`src/rtl/latch_loader_16.sv`:
```
// Nibble-to-word packer driving a 16-bit capture latch.
// The word is settled on dout one cycle before the load strobe and held until the next word completes.
module latch_loader_16 #(
  parameter int LOAD_WIDTH = 2,
  parameter bit MSB_FIRST  = 1'b1
) (
  input  logic        clk,
  input  logic        rst,
  input  logic [3:0]  nib_in,
  input  logic        nib_valid,
  output logic        nib_ready,
  input  logic        flush,
  output logic [15:0] dout,
  output logic        load,
  output logic [7:0]  word_cnt,
  output logic        busy
);

  // state   | meaning
  // COLLECT | accepting nibbles into the shift register
  // SETUP   | dout settled, load still low
  // STROBE  | load high for LOAD_WIDTH cycles
  // GAP     | load low, one cycle before accepting again
  typedef enum logic [1:0] {COLLECT, SETUP, STROBE, GAP} state_t;

  localparam logic [3:0] TMR_INIT = 4'(LOAD_WIDTH - 1);

  state_t      state, state_nxt;
  logic [1:0]  nib_cnt;
  logic [11:0] shift_reg;
  logic [11:0] shift_nxt;
  logic [15:0] word_nxt;
  logic [3:0]  tmr;
  logic        accept;
  logic        word_done;
  logic        tmr_done;

  always_ff @(posedge clk or posedge rst) begin
    if (rst) state <= COLLECT;
    else     state <= state_nxt;
  end

  always_comb begin
    state_nxt = state;
    case (state)
      COLLECT: if (word_done) state_nxt = SETUP;
      SETUP:   state_nxt = STROBE;
      STROBE:  if (tmr_done) state_nxt = GAP;
      GAP:     state_nxt = COLLECT;
      default: state_nxt = COLLECT;
    endcase
  end

  always_comb begin
    nib_ready = (state == COLLECT) && !rst;
    accept    = nib_ready && nib_valid;
    word_done = accept && !flush && (nib_cnt == 2'd3);
    tmr_done  = (tmr == 4'd0);
    busy      = (state != COLLECT) || (nib_cnt != 2'd0);
  end

  // The first nibble ends up at the word's high end when MSB_FIRST, low end otherwise.
  always_comb begin
    if (MSB_FIRST) begin
      shift_nxt = {shift_reg[7:0], nib_in};
      word_nxt  = {shift_reg, nib_in};
    end else begin
      shift_nxt = {nib_in, shift_reg[11:4]};
      word_nxt  = {nib_in, shift_reg};
    end
  end

  always_ff @(posedge clk or posedge rst) begin
    if (rst) begin
      nib_cnt   <= 2'd0;
      shift_reg <= 12'd0;
      dout      <= 16'd0;
      load      <= 1'b0;
      tmr       <= 4'd0;
      word_cnt  <= 8'd0;
    end else begin
      case (state)
        COLLECT: begin
          if (flush) begin
            nib_cnt   <= 2'd0;
            shift_reg <= 12'd0;
          end else if (accept) begin
            nib_cnt <= nib_cnt + 2'd1;
            if (nib_cnt == 2'd3) begin
              dout      <= word_nxt;
              shift_reg <= 12'd0;
            end else begin
              shift_reg <= shift_nxt;
            end
          end
        end
        SETUP: begin
          load     <= 1'b1;
          tmr      <= TMR_INIT;
          word_cnt <= word_cnt + 8'd1;
        end
        STROBE: begin
          if (tmr_done) load <= 1'b0;
          else          tmr  <= tmr - 4'd1;
        end
        default: ;
      endcase
    end
  end

endmodule

```
`config.mk`:
```
export PLATFORM = ihp-sg13g2
export DESIGN_NAME = latch_loader_16
export DESIGN_NICKNAME = d
export VERILOG_FILES = /design/src/rtl/latch_loader_16.sv
export SDC_FILE = /design/constraint.sdc
export NUM_CORES = 1
export LEC_CHECK = 0
export BUFFER_PORTS_ARGS = -buffer_cell sg13g2_buf_1
export CAP_MARGIN = 20
export CORE_MARGIN = 17
export CORE_UTILIZATION = 35
export DETAILED_ROUTE_END_ITERATION = 8
export PLACE_DENSITY_LB_ADDON = 0.12
export SYNTH_ARGS = -nofsm -noshare
export SYNTH_HDL_FRONTEND = slang
export SYNTH_SLANG_ARGS = --single-unit
```
`constraint.sdc`:
```
create_clock -name clk -period 1.5 [get_ports clk]
set_input_delay 0.3 -clock clk [delete_from_list [all_inputs] [get_ports clk]]
set_output_delay 0.3 -clock clk [all_outputs]
set_load 0.005 [all_outputs]
```
---- After elaboration in Yosys (flattened, before gate mapping) ----
Cells that the tools add are included.
W data, S select, Z words.
cells by class
  equality and inequality tests ........... 7
  bitwise logic cells ..................... 1
  mux-type cells .......................... 12
  reduce and logical (&&, ||, !) cells .... 18
  add/subtract/negate cells ............... 3
operators with widths
  operator               count
  $mux W12               3
  $add A8 B1 Y8 const B  1
  $mux W2                4
  $pmux W2 S4            1
  $pmux W4 S2            1
  $reduce_and A2 Y1      4
  $reduce_bool A2 Y1     4
  $eq A2 B2 Y1 const B   3
  $ne A2 B2 Y1 const B   3
  $logic_and A1 B1 Y1    4
  $logic_not A4 Y1       1
  $mux W4                1
  $reduce_and A4 Y1      1
  $sub A4 B1 Y4 const B  1
  $add A2 B1 Y2 const B  1
  $eq A2 B1 Y1 const B   1
  $logic_not A1 Y1       2
  $logic_not A2 Y1       1
  $pmux W1 S2            1
  $logic_or A1 B1 Y1     1
  $mux W1                1
  $not A1 Y1             1
storage, ports and cells
  output and inout bits ................... 27
  input port bits ......................... 8
  word-level logic and storage cells ...... 48
  flip-flop bits (word level) ............. 45

---- Logic depth before layout (Yosys ltp) ----
Gate-level depths: netlist (run 1).
  word-level depth ........................ 7
  depth in mapped cells ................... 6
  depth with buffers taken out ............ 4

---- Worst setup path after synthesis (run 1) ----
Ideal clock, no wire load.
  kind .................................... input -> register
  start ................................... in nib_valid
  end ..................................... reg dout[4]
  required time ........................... 1.378 ns
  stages on the path ...................... 6
  data arrival time ....................... 0.929 ns
  setup slack ............................. 0.449 ns
  library setup time ...................... 0.122 ns
  path buffers ............................ 2
  cells stage by stage .................... nor2b_2 > and2_1 > and3_1 > buf_8 > buf_16 > mux2_1
on the way
  word-level cells in the longest chain between the ends .. 2
ends and longest elaborated chain
  item                                line  text
  from (decl)                         10    input logic nib_valid,
  $logic_and A1 B1 Y1                 56    accept = nib_ready && nib_valid;
  $reduce_and A4 Y1 (no source line)  --
  to (signal assigned)                90    dout <= word_nxt;
  to (decl)                           13    output logic [15:0] dout,
No other way between the ends.
A chain may end at the register's enable or synchronous reset.

---- Worst setup path after layout (run 1) ----
  start ................................... reg state[0]
  end ..................................... reg word_cnt[7]
on the way
  word-level cells in the longest chain between the ends .. 1
ends and longest elaborated chain
  item                    line  text
  from (decl)             28    state_t state, state_nxt;
  from (signal assigned)  40    else state <= state_nxt;
  $eq A2 B1 Y1            82    case (state)
  to (signal assigned)    100   word_cnt <= word_cnt + 8'd1;
  to (decl)               15    output logic [7:0] word_cnt,
No other way between the ends.

==> flow_metrics.tcl, run 1 <==
set metrics [dict create \
    synthTopCellsByCount "45 x dfrbpq_1, 28 x nand2_1, 18 x o21ai_1" \
    rows 25 \
    grt_setup_unrepaired "no" \
    ys_ff_latch 45 \
    routabilityCongestion 0.4941 \
    drive_gt1_frac 0.07692 \
    synth.avg_cell_area_um2 21.20 \
    clockBufferDepth 2 \
    max_slew.worst_pin.slew_ps 362.9 \
    setup_viol 0 \
    worstPathMaxFanout 8 \
    startpoint_type "flop" \
    cts_buffers 9 \
    drtPass1Iterations 4 \
    die_width_um 134.0 \
    cts_setup_buffers 0 \
    rr_endpoint "word_cnt[7]" \
    via_per_inst 5.665 \
    clk_pin_slew_ps 40 \
    initial_core_util 0.3726 \
    synthToLayoutAreaGrowth_pct 11.77 \
    worst_ep_required_time_ps 1610 \
    synth_compound_gate_area_share 0.06377 \
    synth_seq_area_share 0.6302 \
    grt_max_degree 9 \
    synth.area.mux_share 0.08299 \
    hold_buffers 0 \
    yosys.area_share.xor_xnor 0.03735 \
    insertion_delay_ps 230 \
    pin_count 35 \
    dieArea_um2 17950 \
    worstPathArrival_ps 1240 \
    setup.worst_path.class "flop to flop" \
    yosysMostFrequentCell "dfrbpq_1" \
    fin_ws_ps 370.1 \
    post-route-period-util 0.7532 \
    ys_warn_count 1 \
    grt_pass1_vias 1444 \
    ant_nets 0 \
    synth_top_area_share 0.6302 \
    powerDensity_nw_per_um2 814.4 \
    synthCells 165 \
    hold_viol_final 0 \
    num-nets-final 228 \
    cp-startpoint "state[0]" \
    cts_root_buf "buf_4" \
    cap_viol_max_count 0 \
    status "finished, final reports clean" \
    grt_usage 0.04566 \
    drtIter0Drc 51 \
    clock_sinks 45 \
    fin_worst_skew_ps 2.783 \
    syn_nets 173 \
    preCtsSetupSlack_ps 225.6 \
    p_leak_nw 354.5 \
    grt_overflow 0 \
    drc 0 \
    finalMaxSlewViolations 0 \
    numPortBuffers 34 \
    ys_top_cells_by_area "dfrbpq_1 63%, mux2_1 8.3%, nand2_1 5.8%, o21ai_1 4.7%, xnor2_1 2.5%" \
    routed_wl_um 5400 \
    drv_fanout 0 \
    rr_worst_depth 5 \
    taps 0 \
    antenna-diode-count 0 \
    synth_top_flop_cell "dfrbpq_1" \
    antenna_found_initial 0 \
    post-route-min-period_ps 1130 \
    largest_reg_flops 16 \
    vias 1252 \
    synth_top_cell_by_area "dfrbpq_1" \
    core_area_um2 9390 \
    synth_comb_area_leader "simple AND/OR/NAND/NOR gates" \
    grt_pass1_wl_um 8899 \
    yosys.cell_types.count 26 \
    r2r_slack_ps 370 \
    die_y_um 134.0 \
    syn_area_um2 3498 \
    post-dp-hpwl_um 4121 \
    crit_path_end "word_cnt[7]" \
    irDropWorstVdd_uv 3169 \
    cts_max_level 3 \
    crit_path_end_kind "flop" \
    wl_per_cell_um 24.43 \
    synthSimpleGateAreaFrac 0.1452 \
    relSlewSlack 0.8553 \
    clock.fmax_mhz 885.1 \
    min_path_type "input port to flop" \
    cts_resized 0 \
    finalSetupTns_ps 0 \
    cts_tree "built" \
    reg2reg_from "state[0]" \
]
[critical path: stages (launching register included)]
cell      delay [ps]
dfrbpq_1         240
buf_1            180
nand2b_1         190
nor3_2           170
nand3_1          120
xnor2_1          100
[worst min-delay path by stage]
stage,startpoint,to,cells after the start
floorplan,shift_reg[10],shift_reg[10],2
global placement,word_cnt[7],word_cnt[7],1
detailed placement,word_cnt[7],word_cnt[7],1
CTS,nib_in[2],shift_reg[2],3
global route,nib_in[1],shift_reg[1],3
finish,nib_in[2],shift_reg[2],3
[cell type report]
cell class,count,area [µm²]
fillers,595,5479
flip-flops and latches,45,2205
inverters,4,21.77
clock buffers,9,130.6
repair buffers,52,384.7
multi-input cells,108,1152
clock inverters,3,16.33
[placed cells by master, fill, tap and decap left out, types with 3 or more instances in the layout]
cell type and n:
a21oi_1 3, a22oi_1 3, and2_1 3, buf_1 48, buf_2 4, buf_4 9, dfrbpq_1 45, inv_1 7
mux2_1 16, nand2_1 28, nand2b_1 3, nand3_1 5, nor2_1 7, o21ai_1 18, xnor2_1 6, xor2_1 3
[per-layer routing]
layer	track usage	wire (µm)	vias up
Metal1	-	-	700
Metal2	0.1105	2873	548
Metal3	0.07592	2525	4
Metal4	0	2	0
Metal5	0	0	-
[cells by family (layout without fill, tap and decap cells)]
| kind of cell | Yosys count | after routing |
|---|---|---|
| DFF | 45 | 45 |
| muxes | 16 | 16 |
| buffers and inverters | 12 | 68 |
| and+or+nand+nor | 59 | 59 |
| AOI/OAI and AO/OA | 24 | 24 |
| xor gates and xnor gates | 9 | 9 |
[where the power goes]
group          switching, mW  internal (mW)
Combinational          0.276          0.242
Sequential             0.150           2.03
Clock                  0.257          0.226
[per-stage QoR]
step             util  hold slack (ps)  instances  instance area [µm²]  power, mW
6_report       0.4164            244.3        221                 3910      3.184
5_1_grt        0.4164            242.0        221                 3910      3.355
4_1_cts        0.4164            239.6        221                 3910      3.218
3_5_place_dp   0.4008            274.7        209                 3763      2.741
3_3_place_gp   0.4008            269.3        209                 3763      2.717
2_1_floorplan       -            262.3        165                 3498      2.543
(Power assumes the default switching activity.)
==> run 2, diff against run 1 <==
--- a/config.mk
+++ b/config.mk
@@ -5,6 +5,7 @@
 export SDC_FILE = /design/constraint.sdc
 export NUM_CORES = 1
 export LEC_CHECK = 0
+export ABC_AREA = 1
 export BUFFER_PORTS_ARGS = -buffer_cell sg13g2_buf_1
 export CAP_MARGIN = 20
 export CORE_MARGIN = 17
==> constraint.sdc (replaced) <==
create_clock -name clk -period 1.15 [get_ports clk]
set_input_delay 0.23 -clock clk [delete_from_list [all_inputs] [get_ports clk]]
set_output_delay 0.23 -clock clk [all_outputs]
set_load 0.005 [all_outputs]
==> run 2 against run 1 <==
Net effect: synthesized cell count up 17%; sequential power grew 47%; hold slack got worse by 58 ps; die area fell by 1.8%; largest cell class unchanged; critical path depth increased by 2; setup slack got worse by 270 ps; sequential share of layout area shrank 1.4 points; fmax rose by 7.6%; combinational power grew 100%; global-route usage is 0.25 points higher.
==> flow_metrics.tcl, run 2 <==
set metrics [dict create \
    clock.fmax_mhz 952.1 \
    cpPeakStageDelay_ps 210 \
    relSlewSlack 0.9081 \
    grt_max_degree 9 \
    cts_root_buf "buf_4" \
    rows 25 \
    top_layer_used "Metal4" \
    antenna-diode-count 0 \
    setup.worst_path.class "flop to flop" \
    worstPathMaxFanout 8 \
    taps 0 \
    ys_ff_latch 45 \
    grt_pass1_vias 1515 \
    powerDensity_nw_per_um2 1219 \
    ys_warn_count 1 \
    cts_tree "built" \
    routed_wl_um 5624 \
    final_cell_mix "53 x buf_1, 45 x dfrbpq_1, 34 x inv_1, 22 x o21ai_1, 19 x nand2_1" \
    max_slew.worst_pin.slew_ps 230.5 \
    die_width_um 132.7 \
    synth_seq_area_share 0.6459 \
    slowest_stage "dfrbpq_1" \
    ys_top_cells_by_area "dfrbpq_1 65%, o21ai_1 5.8%, inv_1 5.1%, nand3_1 4.8%, nand2_1 4.0%" \
    hold_buffers 0 \
    drive_gt1_frac 0.06977 \
    die_y_um 132.7 \
    worst_ep_required_time_ps 1250 \
    holdWs_ps 186.7 \
    wl_metal4_um 18 \
    drtPass1Iterations 4 \
    vias 1410 \
    fin_worst_skew_ps 4.013 \
    crit_chain "nor2_2 -> nand3_1 -> nor4_2 -> buf_8 -> buf_1 -> nor2_1 -> a21oi_1" \
    cap_viol_max_count 0 \
    clockBufferDepth 2 \
    grt_usage 0.04814 \
    worstPathArrival_ps 1150 \
    status "finished, final reports clean" \
    grt_setup_unrepaired "no" \
    synthCells 193 \
    syn_nets 201 \
    final_common_cell "buf_1" \
    startpoint_type "flop" \
    finalSetupTns_ps 0 \
    post-route-min-period_ps 1050 \
    synthToLayoutAreaGrowth_pct 17.54 \
    cts_buffers 9 \
    wl_per_cell_um 21.80 \
    yosysMostFrequentCell "dfrbpq_1" \
    cts_setup_buffers 0 \
    numPortBuffers 34 \
    initial_core_util 0.3670 \
    synth.avg_cell_area_um2 17.68 \
    routabilityCongestion 0.4745 \
    dieArea_um2 17620 \
    post-dp-hpwl_um 4368 \
    insertion_delay_ps 230 \
    wl_metal3_um 2489 \
    clock_sinks 45 \
    antenna_found_initial 0 \
    num-nets-final 265 \
    core_area_um2 9299 \
    finalMaxSlewViolations 0 \
    grt_overflow 0 \
    synth_top_area_share 0.6459 \
    clk_pin_slew_ps 40 \
    synth_top_cell_by_area "dfrbpq_1" \
    drv_fanout 0 \
    yosys.cell_types.count 19 \
    min_path_type "input port to flop" \
    drc 0 \
    ant_nets 0 \
    drtIter0Drc 55 \
    p_leak_nw 345.1 \
    post-route-period-util 0.9133 \
    hold_viol_final 0 \
    cts_max_level 3 \
    synth_top_flop_cell "dfrbpq_1" \
    via_per_inst 5.465 \
    largest_reg_flops 16 \
    crit_path_end_kind "flop" \
    syn_area_um2 3413 \
    irDropWorstVdd_uv 10070 \
    cts_resized 0 \
    synthTopCellsByCount "45 x dfrbpq_1, 32 x inv_1, 22 x o21ai_1" \
    setup_viol 0 \
    pin_count 35 \
    grt_pass1_wl_um 9252 \
    metal2_length_um 3116 \
]
-- run 2: layer usage --
metal	vias to the layer above	global-route usage
Metal4	0	0
Metal2	618	0.1234
Metal3	4	0.07489
Metal1	788	-
Metal5	-	0
-- run 2: path summary, 6_finish.rpt --
kind                       depth (start not counted)  slack, ps      start      endpoint
max in group asynchronous                          4        370        rst  shift_reg[6]
hold reg to reg                                    2        280     tmr[3]        tmr[3]
min in group asynchronous                          3        490        rst          load
setup reg to reg                                   7        100   state[0]      dout[10]
hold / removal                                     3        190  nib_in[3]  shift_reg[3]
setup / recovery                                   7        100   state[0]      dout[10]
-- run 2: power by group --
| group | internal, mW | switching (mW) |
|---|---|---|
| sequential | 2.98 | 0.232 |
| combinational | 0.448 | 0.601 |
| clock | 0.295 | 0.334 |
-- run 2: area by class of cell --
cell class                      count  area (µm²)
Fill cell                         582        5287
Sequential cell                    45        2205
Multi-Input combinational cell    110       990.7
Timing Repair Buffer               59       482.6
Inverter                           32       186.9
Clock buffer                        9       130.6
Clock inverter                      3       16.33
-- run 2: per-stage QoR --
step                total power, mW  utilization  area [µm²]  worst slack, ps  std cells
global placement              4.318       0.4152        3861            49.88        246
floorplan                     3.837            -        3427            59.29        193
global route                  5.236       0.4314        4012            1.692        258
finish                        4.890       0.4314        4012            99.67        258
CTS                           4.958       0.4310        4008            78.54        258
detailed placement            4.322       0.4152        3861            20.01        246
-- run 2: critical path: cells and delay by family (launching register included) --
family | cells | cell delay [ps]
buffers and inverters | 2 | 230
and+or+nand+nor | 4 | 400
AOI/OAI and AO/OA | 1 | 70
DFF | 1 | 210
-- run 2: cell families after synthesis --
group | synth area share
simple gates | 0.1595
flops | 0.6459
compound gates | 0.1053
xor+xnor | 0.02552
buf+inv | 0.06380
==> run 3, diff against run 2 <==
--- a/config.mk
+++ b/config.mk
@@ -5,7 +5,6 @@
 export SDC_FILE = /design/constraint.sdc
 export NUM_CORES = 1
 export LEC_CHECK = 0
-export ABC_AREA = 1
 export BUFFER_PORTS_ARGS = -buffer_cell sg13g2_buf_1
 export CAP_MARGIN = 20
 export CORE_MARGIN = 17
==> run 3 against run 2 <==
Net effect: fmax is 4.0% higher; setup slack better by 41 ps; sequential cell count stayed put; utilization is 0.69 points lower; clock skew is 0.68 ps higher; clock-buffer cell count stayed put; highest routed layer is now Metal3; sequential power is 11% lower; critical path depth is 2 lower.
==> flow_metrics.tcl, run 3 (synthesized netlist as in run 1, its figures left out) <==
set metrics [dict create \
    cts_resized 0 \
    taps 0 \
    cap_viol_max_count 0 \
    vias 1257 \
    setup.worst_path.class "flop to flop" \
    rows 25 \
    clk_pin_slew_ps 50 \
    metal2_length_um 2866 \
    irDropWorstVdd_uv 8442 \
    drtPass1Iterations 3 \
    numPortBuffers 34 \
    fin_ws_ps 140.3 \
    pin_count 35 \
    clock_sinks 45 \
    worstPathArrival_ps 1120 \
    post-dp-hpwl_um 4155 \
    grt_usage 0.04452 \
    cts_buffers 9 \
    instances_no_fill 222 \
    num-nets-final 229 \
    drv_fanout 0 \
    place_area_um2 3839 \
    grt_overflow 0 \
    initial_core_util 0.3726 \
    drtIter0Drc 34 \
    min_path_type "input port to flop" \
    hold_buffers 0 \
    wl_per_cell_um 24.35 \
    grt_max_degree 9 \
    cp-startpoint "state[1]" \
    powerDensity_nw_per_um2 1051 \
    post-route-period-util 0.8780 \
    top_layer_used "Metal3" \
    final_common_cell "buf_1" \
    final_util 0.4245 \
    wl_metal3_um 2539 \
    status "finished, final reports clean" \
    setup_viol 0 \
    p_leak_nw 358.4 \
    cts_setup_buffers 0 \
    largest_reg_flops 16 \
    holdWs_ps 182.0 \
    antenna-diode-count 0 \
    hold_start "nib_in[2]" \
    ant_nets 0 \
    via_per_inst 5.662 \
    max_slew.worst_pin.slew_ps 224.1 \
    worst_ep_required_time_ps 1260 \
    routed_wl_um 5406 \
    cts_tree "built" \
    die_width_um 134.0 \
    grt_pass1_wl_um 8625 \
    final_cell_mix "47 x buf_1, 45 x dfrbpq_1, 28 x nand2_1, 18 x o21ai_1, 16 x mux2_1" \
    preCtsSetupSlack_ps 55.70 \
    clockBufferDepth 2 \
    worstPathMaxFanout 8 \
    crit_path_end_kind "flop" \
    grt_setup_unrepaired "no" \
    cts_max_level 3 \
    core_area_um2 9390 \
    startpoint_type "flop" \
    n_fill_cell 563 \
    cts_root_buf "buf_4" \
    finalSetupTns_ps 0 \
    grt_pass1_vias 1392 \
    hold_viol_final 0 \
    synthToLayoutAreaGrowth_pct 13.95 \
    drive_gt1_frac 0.09009 \
    insertion_delay_ps 230 \
    reg2reg_from "state[1]" \
    post-route-min-period_ps 1010 \
    power_mw 4.190 \
    clock.fmax_mhz 990.4 \
    routabilityCongestion 0.4977 \
    dieArea_um2 17950 \
    finalMaxSlewViolations 0 \
    relSlewSlack 0.9106 \
    wl_metal4_um 0 \
    die_y_um 134.0 \
    fin_worst_skew_ps 4.693 \
    dpl.cell_count 210 \
    drc 0 \
    stdcell_area_um2 3986 \
    antenna_found_initial 0 \
]
-- run 3: cell count changes in the layout (fill, tap and decap cells not counted), moves of 3 or more --
cell     change
inv_1       -28
nor3_1       -3
o21ai_1      -4
nand3_1     -13
nand2_1      +9
buf_1        -6
nor2_1       -8
mux2_1      +16
a21oi_1     -12
-- run 3: path summary, 6_finish.rpt --
| check | to | slack, ps | cells past startpoint |
|---|---|---|---|
| max | dout[10] | 140 | 5 |
| min | shift_reg[2] | 180 | 3 |
| max reg2reg | dout[10] | 140 | 5 |
| min reg2reg | word_cnt[7] | 280 | 1 |
| max in group asynchronous | word_cnt[2] | 540 | 3 |
| min in group asynchronous | load | 310 | 2 |
-- run 3: area by class of cell --
type / count / area [µm²] / area share
sequential: 45 / 2205 / 0.5530
multi-input combinational: 108 / 1152 / 0.2890
timing repair buffer: 53 / 459.0 / 0.1152
clock buffer: 9 / 130.6 / 0.03277
inverter: 4 / 23.59 / 0.005917
clock inverter: 3 / 16.33 / 0.004096
-- run 3: worst max-delay path, stage by stage (launching register included) --
cell and delay (ps):
dfrbpq_1 230, nor2_2 80, and2_1 100, and3_1 190
buf_8 120, mux2_1 160
-- run 3: power by group --
group | internal [mW] | switching (mW)
Combinational | 0.341 | 0.367
Sequential | 2.65 | 0.195
Clock | 0.295 | 0.339
Total | 3.29 | 0.901
-- run 3: routing by layer --
layer   GRT usage  vias to the layer above
Metal1          -                      705
Metal2     0.1024                      552
Metal3    0.07812                        0
Metal4          0                        0
Metal5          0                        -
